**config.mk**
```make
export PLATFORM = ihp-sg13g2
export DESIGN_NAME = novacore_cfg_loader
export DESIGN_NICKNAME = d
export VERILOG_FILES = /design/src/rtl/novacore_cfg_loader.sv
export SDC_FILE = /design/constraint.sdc
export NUM_CORES = 1
export LEC_CHECK = 0
export BUFFER_PORTS_ARGS = -buffer_cell sg13g2_buf_2
export CAP_MARGIN = 20
export CORE_MARGIN = 20
export CORE_UTILIZATION = 35
export CTS_CLUSTER_DIAMETER = 150
export DETAILED_ROUTE_END_ITERATION = 7
export PLACE_DENSITY_LB_ADDON = 0.15
export SLEW_MARGIN = 30
export SYNTH_ARGS = -nofsm -noshare
export SYNTH_HDL_FRONTEND = slang
export SYNTH_SLANG_ARGS = --single-unit
```
**constraint.sdc**
```tcl
create_clock -name clk -period 1.1 [get_ports clk]
set_input_delay 0.22 -clock clk [delete_from_list [all_inputs] [get_ports clk]]
set_output_delay 0.22 -clock clk [all_outputs]
set_load 0.02 [all_outputs]
```
**src/rtl/novacore_cfg_loader.sv**
```systemverilog
// NovaCORE configuration master: unpacks word-streamed {uid,bus} frames and strobes
// them into the fabric configuration port with setup/hold margins around c_clk.
module novacore_cfg_loader #(
  parameter  int BUS_W     = 82,
  parameter  int UID_W     = 9,
  parameter  int IN_W      = 16,
  parameter  int N_FRAMES  = 100,
  parameter  int SETUP_CYC = 1,
  parameter  int CLK_HI    = 2,
  parameter  int CLK_LO    = 2,
  localparam int FW        = UID_W + BUS_W,
  localparam int CNT_W     = $clog2(N_FRAMES + 1)
) (
  input  logic             clk,
  input  logic             rst_n,
  input  logic             i_start,
  input  logic             i_abort,
  input  logic [IN_W-1:0]  i_in_data,
  input  logic             i_in_valid,
  output logic             o_in_ready,
  output logic             o_mode,
  output logic [BUS_W-1:0] o_c_bus,
  output logic [UID_W-1:0] o_c_uid,
  output logic             o_c_clk,
  output logic             o_busy,
  output logic             o_done,
  output logic [CNT_W-1:0] o_frame_cnt
);
  localparam int WORDS = (FW + IN_W - 1) / IN_W;
  localparam int WC_W  = $clog2(WORDS);
  localparam int T_MAX = (SETUP_CYC > CLK_HI) ? ((SETUP_CYC > CLK_LO) ? SETUP_CYC : CLK_LO)
                                              : ((CLK_HI > CLK_LO) ? CLK_HI : CLK_LO);
  localparam int TMR_W = (T_MAX > 1) ? $clog2(T_MAX) : 1;

  typedef enum logic [2:0] {S_IDLE, S_LOAD, S_SETUP, S_HIGH, S_LOW, S_DONE} state_t;

  state_t              r_state, w_next_state;
  logic [FW-IN_W-1:0]  r_frame;
  logic [FW-1:0]       w_cat;
  logic [WC_W-1:0]     r_wcnt;
  logic [TMR_W-1:0]    r_tmr;
  logic                r_in_ready, r_mode, r_c_clk, r_busy, r_done;
  logic [BUS_W-1:0]    r_c_bus;
  logic [UID_W-1:0]    r_c_uid;
  logic [CNT_W-1:0]    r_frame_cnt;
  logic                w_xfer, w_last, w_run_start, w_low_entry, w_active;

  // Older words sit above the incoming one; pad bits fall off the top naturally.
  assign w_cat       = {r_frame, i_in_data};
  assign w_xfer      = (r_state == S_LOAD) && i_in_valid && !i_abort;
  assign w_last      = w_xfer && (r_wcnt == WC_W'(WORDS - 1));
  assign w_run_start = (w_next_state == S_LOAD) && ((r_state == S_IDLE) || (r_state == S_DONE));
  assign w_low_entry = (r_state == S_HIGH) && (w_next_state == S_LOW);
  assign w_active    = (w_next_state != S_IDLE) && (w_next_state != S_DONE);

  always_comb begin
    // NOTE: default first so every path assigns w_next_state; a missing branch would infer a latch.
    w_next_state = r_state;
    unique case (r_state)
      S_IDLE:  if (i_start) w_next_state = S_LOAD;
      S_LOAD:  if (w_last) w_next_state = S_SETUP;
      S_SETUP: if (r_tmr == TMR_W'(SETUP_CYC - 1)) w_next_state = S_HIGH;
      S_HIGH:  if (r_tmr == TMR_W'(CLK_HI - 1)) w_next_state = S_LOW;
      S_LOW:   if (r_tmr == TMR_W'(CLK_LO - 1))
                 w_next_state = (r_frame_cnt == CNT_W'(N_FRAMES)) ? S_DONE : S_LOAD;
      S_DONE:  if (i_start) w_next_state = S_LOAD;
      default: w_next_state = S_IDLE;
    endcase
    if (i_abort) w_next_state = S_IDLE;
  end

  always_ff @(posedge clk or negedge rst_n) begin
    // NOTE: non-blocking assignments so every flop samples pre-edge values.
    if (!rst_n) r_state <= S_IDLE;
    else        r_state <= w_next_state;
  end

  // NOTE: the frame shifter has no reset; WORDS transfers overwrite it before it is ever read.
  always_ff @(posedge clk) begin
    if (w_xfer) r_frame <= w_cat[FW-IN_W-1:0];
  end

  always_ff @(posedge clk or negedge rst_n) begin
    if (!rst_n) begin
      r_wcnt      <= '0;
      r_tmr       <= '0;
      r_in_ready  <= 1'b0;
      r_mode      <= 1'b0;
      r_c_clk     <= 1'b0;
      r_busy      <= 1'b0;
      r_done      <= 1'b0;
      r_c_bus     <= '0;
      r_c_uid     <= '0;
      r_frame_cnt <= '0;
    end else begin
      // Outputs are decoded from the next state so they switch together with it.
      r_in_ready <= (w_next_state == S_LOAD);
      r_c_clk    <= (w_next_state == S_HIGH);
      r_done     <= (w_next_state == S_DONE);
      r_busy     <= w_active;
      r_mode     <= w_active;
      r_tmr      <= (w_next_state != r_state) ? '0 : r_tmr + TMR_W'(1);

      if (i_abort)     r_wcnt <= '0;
      else if (w_xfer) r_wcnt <= w_last ? '0 : r_wcnt + WC_W'(1);

      if (w_last) {r_c_uid, r_c_bus} <= w_cat;

      if (w_run_start)
        r_frame_cnt <= '0;
      else if (w_low_entry && (r_frame_cnt != CNT_W'(N_FRAMES)))
        r_frame_cnt <= r_frame_cnt + CNT_W'(1);
    end
  end

  assign o_in_ready  = r_in_ready;
  assign o_mode      = r_mode;
  assign o_c_bus     = r_c_bus;
  assign o_c_uid     = r_c_uid;
  assign o_c_clk     = r_c_clk;
  assign o_busy      = r_busy;
  assign o_done      = r_done;
  assign o_frame_cnt = r_frame_cnt;

endmodule

```
Yosys cells after proc, flatten, opt, wreduce, memory -nomap -nowiden. Cells that the tools add are included.

Eq/ne operators: 14. $add $sub $neg: 3. Reduce and logical (&&, ||, !) cells: 14. Mux-type cells: 14.

Operators by type and width (number): $mux 3 (10); $eq 3x3->1 const B (5); $pmux 3 s5 (1); $mux 7 (2); $eq 3x2->1 const B (3); $add 7x1->7 const B (1); $eq 7x7->1 const B (1); $logic_and 1x1->1 (7); $ne 7x7->1 const B (1); $eq 3x1->1 const B (2); $reduce_bool 2->1 (2); $add 3x1->3 const B (1); $logic_not 3->1 (1); $ne 3x3->1 (1); $ne 3x3->1 const B (1); $reduce_bool 3->1 (1); $reduce_or 2->1 (1); $add 1x1->1 const B (1); $logic_not 1->1 (1); $logic_or 1x1->1 (1); $mux 1 (1).

Bits in registers: 184. Input bits: 21. Logic and storage cells: 56. Output and inout port bits: 103.

Depth between registers and ports, before layout. Gate-level depths: netlist of the first run.

Word-level depth: 12. Mapped depth: 9. Gate-level depth less buffers: 5.

Least setup slack after synthesis of the first run. No wires, ideal clock.

Path kind: register -> register. Start point: register r_state[2]. End point: register r_c_bus[10] (netlist: o_c_bus[10]). Arrival: 1.004 ns. Required time: 0.981 ns. Path slack: -0.023 ns. Setup time: 0.119 ns. Period minus slack after synthesis: 1.123 ns. Path buffers: 4. Cell stages (with the launch flop): 9. Path through: dfrbpq_1 -> buf_8 -> nor2_2 -> and4_1 -> buf_8 -> nand2_2 -> buf_16 -> buf_16 -> mux2_1.

Cells in the longest elaborated chain, start to end: 4.

RTL lines: from (decl) (RTL line 37) `state_t r_state, w_next_state;`; from (signal assigned) (RTL line 75) `else r_state <= w_next_state;`; $eq 3x1->1 (RTL line 50) `assign w_xfer = (r_state == S_LOAD) && i_in_valid && !i_abort;`; $logic_and 1x1->1 (2 in a row) (RTL line 50); $logic_and 1x1->1 (RTL line 51) `assign w_last = w_xfer && (r_wcnt == WC_W'(WORDS - 1));`; to (signal assigned) (RTL line 107) `if (w_last) {r_c_uid, r_c_bus} <= w_cat;`; to (decl) (RTL line 43) `logic [BUS_W-1:0] r_c_bus;`.

No other way between the ends. A chain may end at the register's enable or synchronous reset.

Final worst setup path of the first run.
Start point: register r_state[1]. End point: register r_frame[68].

Cells in the longest elaborated chain, start to end: 3.

RTL lines: $eq 3x1->1 (RTL line 50); $logic_and 1x1->1 (2 in a row) (RTL line 50); to (signal assigned) (RTL line 80) `if (w_xfer) r_frame <= w_cat[FW-IN_W-1:0];`; to (decl) (RTL line 38) `logic [FW-IN_W-1:0] r_frame;`.

No other way between the ends.

==> results of run 1 <==
[state kept, by name (all words and copies together), names as in the netlist]
name,count
o_c_bus,82
r_frame,75
o_c_uid,9
o_frame_cnt,7
r_state,3
r_wcnt,3
o_busy,1
o_c_clk,1
o_done,1
o_in_ready,1
r_tmr,1
[worst max-delay path, cell delays in order, from the launching register on]
cell,delay [ns]
dfrbpq_2,0.20
nor2_2,0.07
buf_1,0.08
nand3_1,0.08
nand2b_2,0.14
buf_8,0.11
buf_8,0.10
buf_8,0.08
mux2_1,0.12
[layout by cell type (no fill, tap or decap), types with 2 or more instances in the layout]
| cell type | count |
|---|---|
| xor2_1 | 5 |
| dfrbpq_2 | 4 |
| nor4_2 | 3 |
| dfrbpq_1 | 180 |
| buf_8 | 46 |
| nand3_1 | 6 |
| nand2_1 | 9 |
| tiehi | 75 |
| or3_1 | 2 |
| a22oi_1 | 2 |
| nand2b_1 | 3 |
| buf_2 | 140 |
| o21ai_1 | 5 |
| xnor2_1 | 3 |
| buf_16 | 35 |
| and2_1 | 2 |
| a21oi_1 | 5 |
| nand4_1 | 2 |
| nor2b_1 | 3 |
| a21o_1 | 2 |
| nand3b_1 | 3 |
| nor3_1 | 5 |
| inv_1 | 13 |
| nor3_2 | 2 |
| mux2_1 | 167 |
| buf_4 | 6 |
| nor2_1 | 14 |
| buf_1 | 48 |
[worst paths after layout]
check,start,end,slack [ns],depth (start not counted)
worst max-delay path,r_state[1]$_DFF_PN0_,r_frame[68]$_DFFE_PP_,-0.009,8
worst min-delay path,i_in_data[7],r_frame[7]$_DFFE_PP_,0.05,2
worst max register to register,r_state[1]$_DFF_PN0_,r_frame[68]$_DFFE_PP_,-0.009,8
worst min register to register,r_wcnt[2]$_DFFE_PN0P_,r_wcnt[2]$_DFFE_PN0P_,0.31,2
max in group asynchronous,rst_n,o_frame_cnt[2]$_DFFE_PN0P_,0.59,3
min in group asynchronous,rst_n,o_c_bus[76]$_DFFE_PN0P_,0.24,2
[repair_timing]
item | CTS | global route
pin swaps | 2 | 12
endpoints found under the hold margin | 0 | 0
setup buffers | 9 | 12
setup endpoints to repair | 52 | 133
hold buffers | 0 | 0
gates resized for setup | 21 | 39
[routing by layer]
metal	vias up	track usage [%]	wire length, um
Metal5	-	0	0
Metal3	22	9.53	11000
Metal4	0	0	86
Metal2	1929	13.5	12600
Metal1	2388	-	-
[layout make-up]
| class | count | area (sq um) |
|---|---|---|
| Clock buffer | 49 | 1500 |
| Clock inverter | 8 | 43.5 |
| Fill cell | 2113 | 20200 |
| Inverter | 5 | 27.2 |
| Multi-Input combinational cell | 250 | 3900 |
| Sequential cell | 184 | 9020 |
| Tie cell | 75 | 544 |
| Timing Repair Buffer | 226 | 2870 |
[where the power goes]
part / internal [mW] / switching (mW) / total [mW]
Sequential: 10.6 / 0.582 / 11.2
Clock: 4.33 / 2.05 / 6.39
Combinational: 0.668 / 0.279 / 0.947
Total: 15.6 / 2.91 / 18.6
[cell families (layout without fill, tap and decap cells)]
group                  after synthesis  count (layout)  share of synthesized area [%]
flip-flops                         184             184                           65.7
XOR/XNOR                             8               8                          0.846
AO/OA/AOI/OAI                       16              16                           1.18
multiplexers                       167             167                           22.1
AND/OR/NAND/NOR                     59              59                           3.99
other                                1              75                         0.0529
buffers and inverters               34             288                           6.19
[metrics by stage]
stage	cells	setup TNS (ns)	instance area (sq um)	hold slack (ns)	setup WS (ns)
after floorplan	543	0	14300	0.278	0.00170
after global placement	723	-1.26	15600	0.291	-0.0422
after detailed placement	724	-4.66	15600	0.295	-0.231
after CTS	790	-0.0600	17500	0.0255	-0.0109
after global routing	797	-5.95	17900	0.0176	-0.0812
final	797	-0.0508	17900	0.0508	-0.00938
==> results.yml, run 1 <==
synthesis:
  synth_seq_cells: 184
  syn_area_sq_um: 13700
  ys.flop_type: "dfrbpq_1"
  synth_commonest_cells: "dfrbpq_1, mux2_1, buf_16, nor2_1, nand2_1"
  seq_area_frac_synth_pct: 65.7
  yosys.area.top_type: "dfrbpq_1"
  synth.top_cell.area_share_pct: 65.7
  syn_area_per_cell_sq_um: 29.3
  yosys-top-cells-area: "dfrbpq_1, mux2_1, buf_16"
  yosysMostFrequentCell: "dfrbpq_1"
  synth-warning-count: 1
  synthCells: 469
  yosys.cell_types.count: 32
drt:
  wirelength_um: 23700
  via_per_inst: 5.44
  dr.pass1.iters: 4
  num_vias: 4339
  drc: 0
  drtIter0Drc: 115
  wl_per_cell_um: 29.7
  postRouteAntennaNets: 0
sta:
  fin_skew_ns: 0.00496
  hold_viol: 0
  slew_viol_final: 0
  period_minus_slack_ns: 1.11
  min_period_over_period_pct: 101
  slew_headroom_pct: 86.1
  fmax_ghz: 0.901
  worst-slew-pin-transition_ns: 0.350
  drv_fanout: 1
  setup_slack_ns: -0.00938
  setup_viol: 11
  rsz0062_at_grt: "true"
grt:
  grt_max_degree: 17
  globalRouteTotalUtil_pct: 5.65
  first_global_vias: 4947
  grt_overflow: 0
  grt_pass1_wl_um: 36500
  antenna_found_initial: 0
floorplanning:
  rows: 51
  core_area_sq_um: 38100
  die_area_sq_um: 56700
  dieHeight_um: 238
  ioPinCount: 124
  die_w_um: 238
  start_util_pct: 36.0
  tap_cells: 0
clock_network:
  htreeDepth: 5
  cts_inserted_buffers: 49
  cts_sinks: 184
  clock_latency_ns: 0.37
  clockBufferDepth: 3
  cts_root_buffer: "buf_8"
  tritoncts: "built"
  clkSlewWorstSetupHoldPaths_ns: 0.03
power:
  p_total_mw: 18.6
  irDropWorstVdd_uv: 13400
  power.density_nw_per_um2: 1040
  power_leakage_nw: 1410
place:
  dp_hpwl_um: 18100
  gp_congestion: 0.524
  io_buffers: 123
setup_path:
  arrival_ns: 1.36
  critical_path_peak_fanout: 8
  criticalPathCategory: "reg2reg"
  worstSetupStartpointType: "register"
  required_ns: 1.35
  endpoint_kind: "register"
job:
  maxCapViolations: 0
finish:
  fin_util_pct: 47.0
  area_growth_pct: 30.5
  num_antenna_cells: 0
  fin_nets: 812
  drive_gt1_share_pct: 30.2
run_status:
  violations: "max-fanout violations, negative setup slack"
  outcome: "finished with violations"
min_path:
  min_path_type: "in2reg"
No activity file was read; power rests on OpenSTA's default activity.
==> run 2: changes to the inputs <==
--- a/config.mk
+++ b/config.mk
@@ -5,13 +5,13 @@
 export SDC_FILE = /design/constraint.sdc
 export NUM_CORES = 1
 export LEC_CHECK = 0
-export BUFFER_PORTS_ARGS = -buffer_cell sg13g2_buf_2
 export CAP_MARGIN = 20
 export CORE_MARGIN = 20
 export CORE_UTILIZATION = 35
 export CTS_CLUSTER_DIAMETER = 150
 export DETAILED_ROUTE_END_ITERATION = 7
-export PLACE_DENSITY_LB_ADDON = 0.15
+export DONT_BUFFER_PORTS = 1
+export PLACE_DENSITY = 0.5
 export SLEW_MARGIN = 30
 export SYNTH_ARGS = -nofsm -noshare
 export SYNTH_HDL_FRONTEND = slang
==> results.yml, run 2 (synthesis results as in run 1) <==
drt:
  wirelength_um: 22800
  route.top_layer_used: "Metal4"
  drtIter0Drc: 164
  wl_metal4_um: 249
  drc: 0
  postRouteAntennaNets: 0
  dr.pass1.iters: 4
  via_per_inst: 5.95
  wl_per_cell_um: 34.8
  wl_metal3_um: 10800
  wl_metal2_um: 11800
  num_vias: 3896
place:
  dpl_worst_slack_ns: -0.0587
  gp_congestion: 0.520
  dp_hpwl_um: 16100
  post_dp_cell_area_sq_um: 14000
  io_buffers: 0
sta:
  min_period_over_period_pct: 98.7
  slew_headroom_pct: 86.1
  drv_fanout: 1
  worst-slew-pin-transition_ns: 0.349
  hold_viol: 86
  holdWs_ns: -0.0371
  setup_viol: 0
  period_minus_slack_ns: 1.09
  fin_skew_ns: 0.00603
  slew_viol_final: 0
  setup_slack_ns: 0.0142
  fmax_ghz: 0.921
  rsz0062_at_grt: "true"
floorplanning:
  tap_cells: 0
  dieHeight_um: 238
  die_w_um: 238
  start_util_pct: 36.0
  rows: 51
  core_area_sq_um: 38100
  ioPinCount: 124
  die_area_sq_um: 56700
finish:
  final_common_cell: "dfrbpq_1"
  mostFrequentLayoutCells: "dfrbpq_1, mux2_1, tiehi"
  multi_input_area_sq_um: 3900
  num_antenna_cells: 0
  fin_nets: 670
  drive_gt1_share_pct: 15.9
  layout.area.seq_sq_um: 9020
  fin_util_pct: 43.8
  n_fill_cell: 2126
  stdcell_area_sq_um: 16700
  area_growth_pct: 21.7
  largest_reg_flops: 82
power:
  sw_frac_of_total_pct: 15.7
  irDropWorstVdd_uv: 16100
  pwr-share-clk_pct: 34.9
  internal_power_mw: 15.6
  power.density_nw_per_um2: 1110
  pwr-share-comb_pct: 4.6
  power_leakage_nw: 1480
  seqPwrFrac_pct: 60.5
  switchingPower_mw: 2.91
clock_network:
  tritoncts: "built"
  clkSlewWorstSetupHoldPaths_ns: 0.03
  cts_root_buffer: "buf_8"
  cts_inserted_buffers: 49
  htreeDepth: 5
  clockBufferDepth: 3
  clock_latency_ns: 0.37
  cts_sinks: 184
run_status:
  outcome: "finished with violations"
  violations: "negative hold slack, max-fanout violations"
grt:
  grt_max_degree: 110
  grt_pass1_wl_um: 34300
  antenna_found_initial: 0
  first_global_vias: 4349
  globalRouteTotalUtil_pct: 5.39
  grt_overflow: 0
setup_path:
  criticalPathCategory: "reg2reg"
  critical_path_peak_fanout: 8
  worstSetupStartpointType: "register"
  required_ns: 1.35
  endpoint_kind: "register"
  arrival_ns: 1.34
min_path:
  min_path_type: "in2async"
job:
  maxCapViolations: 0
==> run 2: timing repair <==
| action | CTS | global route |
|---|---|---|
| endpoints found under the hold margin | 42 | 7 |
| endpoints found under the setup margin | 126 | 134 |
| pin swaps | 4 | 7 |
| gates resized for setup | 18 | 62 |
| hold buffers | 17 | 2 |
| setup buffers | 5 | 5 |
==> run 2: worst max-delay path: stages (launching register included) <==
cell	delay (ns)
dfrbpq_2	0.19
nor2_2	0.09
and4_1	0.17
nand2_2	0.11
buf_8	0.14
buf_4	0.11
mux2_1	0.13
==> run 2: layout make-up <==
cell class              count  area share, %
inverters                   5          0.163
clock inverters             8          0.261
tie cells                  75           3.26
clock buffers              49           9.00
flip-flops and latches    184           54.0
multi-input cells         250           23.3
repair buffers             84           10.0
==> run 2: routing by layer <==
layer / vias up / track usage, %
Metal5: - / 0
Metal4: 0 / 0
Metal3: 46 / 9.52
Metal2: 1754 / 12.3
Metal1: 2096 / -
==> run 2: path summary, 6_finish.rpt <==
path	depth (start not counted)	endpoint	from	slack, ns
setup / recovery	6	o_c_bus[10]$_DFFE_PN0P_	r_state[1]$_DFF_PN0_	0.01
hold / removal	0	o_c_uid[4]$_DFFE_PN0P_	rst_n	-0.04
setup reg to reg	6	o_c_bus[10]$_DFFE_PN0P_	r_state[1]$_DFF_PN0_	0.01
hold reg to reg	2	r_wcnt[2]$_DFFE_PN0P_	r_wcnt[2]$_DFFE_PN0P_	0.30
max in group asynchronous	1	o_c_uid[2]$_DFFE_PN0P_	rst_n	0.75
min in group clk	3	r_tmr$_DFF_PN0_	i_abort	0.03
==> run 2: power by group through the flow <==
stage	combinational [mW]	sequential (mW)	clock (mW)
2_1_floorplan	0.726	11.0	0
3_3_place_gp	0.732	11.3	0
3_5_place_dp	0.742	11.4	0
4_1_cts	0.794	11.3	6.58
5_1_grt	0.936	11.4	6.89
6_report	0.855	11.2	6.46
==> run 2: through the flow <==
step	setup TNS [ns]	std cells	power [mW]
2_1_floorplan	0	543	11.8
3_3_place_gp	-2.50	570	12.1
3_5_place_dp	-1.94	570	12.1
4_1_cts	0	649	18.7
5_1_grt	-4.68	655	19.2
6_report	0	655	18.5
==> run 3: changes to the inputs <==
--- a/config.mk
+++ b/config.mk
@@ -5,13 +5,14 @@
 export SDC_FILE = /design/constraint.sdc
 export NUM_CORES = 1
 export LEC_CHECK = 0
+export ABC_AREA = 1
 export CAP_MARGIN = 20
 export CORE_MARGIN = 20
 export CORE_UTILIZATION = 35
 export CTS_CLUSTER_DIAMETER = 150
 export DETAILED_ROUTE_END_ITERATION = 7
 export DONT_BUFFER_PORTS = 1
-export PLACE_DENSITY = 0.5
+export PLACE_DENSITY = 0.48
 export SLEW_MARGIN = 30
 export SYNTH_ARGS = -nofsm -noshare
 export SYNTH_HDL_FRONTEND = slang
==> constraint.sdc (replaced) <==
create_clock -name clk -period 1.4 [get_ports clk]
set_input_delay 0.28 -clock clk [delete_from_list [all_inputs] [get_ports clk]]
set_output_delay 0.28 -clock clk [all_outputs]
set_load 0.02 [all_outputs]
==> results.yml, run 3 <==
finish:
  final_common_cell: "dfrbpq_1"
  n_fill_cell: 2274
  mostFrequentLayoutCells: "dfrbpq_1, nand2_1, o21ai_1"
  fin_nets: 906
  num_antenna_cells: 0
  drive_gt1_share_pct: 9.32
  area_growth_pct: 17.5
  stdcell_count: 891
  largest_reg_flops: 82
run_status:
  violations: "max-fanout violations"
  outcome: "finished with violations"
power:
  internal_power_mw: 11.8
  power_leakage_nw: 1460
  p_total_mw: 14.2
  switchingPower_mw: 2.38
  pwr-share-clk_pct: 35.5
  power.density_nw_per_um2: 896
  seqPwrFrac_pct: 59.1
  sw_frac_of_total_pct: 16.8
  pwr-share-comb_pct: 5.4
  irDropWorstVdd_uv: 13600
synthesis:
  syn_area_sq_um: 13500
  synth-warning-count: 1
  synth.top_cell.area_share_pct: 66.9
  yosys-top-cells-area: "dfrbpq_1, o21ai_1, nand2_1"
  synth_commonest_cells: "dfrbpq_1, nand2_1, o21ai_1"
  synth_seq_cells: 184
  yosys.cell_types.count: 26
  synthCells: 723
  yosys.area.top_type: "dfrbpq_1"
  yosysMostFrequentCell: "dfrbpq_1"
  seq_area_frac_synth_pct: 66.9
  ys.flop_type: "dfrbpq_1"
  syn_area_per_cell_sq_um: 18.6
clock_network:
  tritoncts: "built"
  post-cts-setup-buffers: 0
  clock_latency_ns: 0.37
  clockBufferDepth: 3
  clkSlewWorstSetupHoldPaths_ns: 0.03
  cts_sinks: 184
  htreeDepth: 5
  cts_inserted_buffers: 49
  cts_root_buffer: "buf_8"
setup_path:
  critical_path.top_delay_family: "simple AND/OR/NAND/NOR gates"
  arrival_ns: 1.52
  path_depth: 11
  crit_buf_inv: 1
  r2r_end: "o_frame_cnt[4]$_DFFE_PN0P_"
  crit_top_cell: "nand2_2"
  crit_chain: "nor3_1 -> nand2_2 -> nand2_1 -> nand2_2 -> nand2_2 -> nand2_2 -> nor3_2 -> buf_2 -> nand3_1 -> nand2_1 -> nor2_1"
  reg2reg_slack_ns: 0.13
  required_ns: 1.65
  critical_path_peak_fanout: 7
  endpoint_kind: "register"
  slowest_delay_ns: 0.19
  reg2reg_from: "o_frame_cnt[1]$_DFFE_PN0P_"
  criticalPathCategory: "reg2reg"
  rr_worst_depth: 11
  critPathLaunch: "o_frame_cnt[1]$_DFFE_PN0P_"
  setup.worst_path.end: "o_frame_cnt[4]$_DFFE_PN0P_"
  slowest_stage: "dfrbpq_1"
  worstSetupStartpointType: "register"
sta:
  fmax_ghz: 0.788
  drv_fanout: 1
  slew_viol_final: 0
  setup_viol: 0
  min_period_over_period_pct: 90.7
  period_minus_slack_ns: 1.27
  setup_slack_ns: 0.130
  slew_headroom_pct: 92.7
  fin_skew_ns: 0.00491
  worst-slew-pin-transition_ns: 0.183
  tns_ns: 0
  rsz0062_at_grt: "false"
  hold_viol: 0
  holdWs_ns: 0.0319
job:
  maxCapViolations: 0
place:
  dpl_worst_slack_ns: 0.103
  place_inst: 833
  gp_congestion: 0.529
  io_buffers: 0
  dp_hpwl_um: 17900
drt:
  drc: 0
  drtIter0Drc: 251
  dr.pass1.iters: 4
  wl_per_cell_um: 26.8
  via_per_inst: 5.56
  num_vias: 4952
  postRouteAntennaNets: 0
  wirelength_um: 23900
floorplanning:
  start_util_pct: 35.7
  ioPinCount: 124
  core_area_sq_um: 37800
  tap_cells: 0
  die_area_sq_um: 55800
  rows: 51
  dieHeight_um: 236
  die_w_um: 236
grt:
  grt_busiest_layer: "Metal2"
  grt_use_metal4_pct: 0
  use_metal3_pct: 10.3
  globalRouteTotalUtil_pct: 5.84
  grt_max_degree: 110
  grt_overflow: 0
  grt_pass1_wl_um: 37300
  use_metal2_pct: 13.3
  antenna_found_initial: 0
  first_global_vias: 5438
min_path:
  min_path_type: "in2async"
-- run 3: cell count changes after synthesis, moves of 3 or more --
cell | previous run | this run
nand3b_1 | 3 | 0
a21oi_1 | 6 | 11
nor3_1 | 6 | 3
mux2_1 | 167 | 16
xor2_1 | 5 | 0
buf_1 | 5 | 10
inv_1 | 5 | 89
nand2_2 | 1 | 8
o21ai_1 | 5 | 152
buf_16 | 14 | 0
buf_2 | 4 | 26
inv_2 | 0 | 3
nand2_1 | 9 | 174
-- run 3: power groups by stage --
| stage | logic [mW] | registers (mW) | clock network [mW] |
|---|---|---|---|
| 2_1_floorplan | 0.583 | 8.37 | 0 |
| 3_3_place_gp | 0.759 | 8.45 | 0 |
| 3_5_place_dp | 0.779 | 8.47 | 0 |
| 4_1_cts | 0.786 | 8.40 | 5.14 |
| 5_1_grt | 0.916 | 8.45 | 5.37 |
| 6_report | 0.761 | 8.39 | 5.04 |
-- run 3: kinds of logic (layout without fill, tap and decap cells) --
family / after synthesis / count (layout) / share of synthesized area (%)
multiplexers: 16 / 16 / 2.15
XOR/XNOR: 3 / 3 / 0.323
AO/OA/AOI/OAI: 166 / 166 / 11.2
flip-flops: 184 / 184 / 66.9
AND/OR/NAND/NOR: 219 / 219 / 12.5
other: 1 / 75 / 0.0539
buffers and inverters: 134 / 228 / 6.77
-- run 3: cell type report --
class                   count  area [sq um]  share of cell area (%)
multi-input cells         404          3540                    22.3
inverters                  94           528                    3.34
repair buffers             77           659                    4.16
clock buffers              49          1500                    9.50
tie cells                  75           544                    3.44
clock inverters             8          43.5                   0.275
flip-flops and latches    184          9010                    56.9
-- run 3: worst min path at each step --
| stage | startpoint | endpoint | slack (ns) | cells after the start |
|---|---|---|---|---|
| finish | rst_n | o_c_bus[2]$_DFFE_PN0P_ | 0.03 | 0 |
| global route | i_in_data[11] | o_c_bus[11]$_DFFE_PN0P_ | 0.02 | 2 |
| CTS | i_in_data[5] | r_frame[5]$_DFFE_PP_ | 0.02 | 2 |
| detailed placement | r_frame[28]$_DFFE_PP_ | r_frame[28]$_DFFE_PP_ | 0.28 | 2 |
| global placement | r_frame[66]$_DFFE_PP_ | r_frame[66]$_DFFE_PP_ | 0.28 | 2 |
| floorplan | r_frame[59]$_DFFE_PP_ | r_frame[59]$_DFFE_PP_ | 0.27 | 2 |
-- run 3: layer usage --
layer / vias up / wire [um]
Metal3: 24 / 11700
Metal2: 2219 / 12100
Metal1: 2709 / -
Metal5: - / 0
Metal4: 0 / 114
-- run 3: repair_timing --
action / in CTS / in global routing
gates resized for setup: 0 / 1
hold buffers: 1 / 0
setup endpoints to repair: 0 / 3
hold endpoints to repair: 2 / 0
-- run 3: stage by stage --
| step | instance area [sq um] | utilization, % |
|---|---|---|
| finish | 15800 | 41.9 |
| global route | 15800 | 41.9 |
| floorplan | 14000 | - |
| global placement | 14300 | 37.8 |
| detailed placement | 14300 | 37.8 |
| CTS | 15800 | 41.9 |
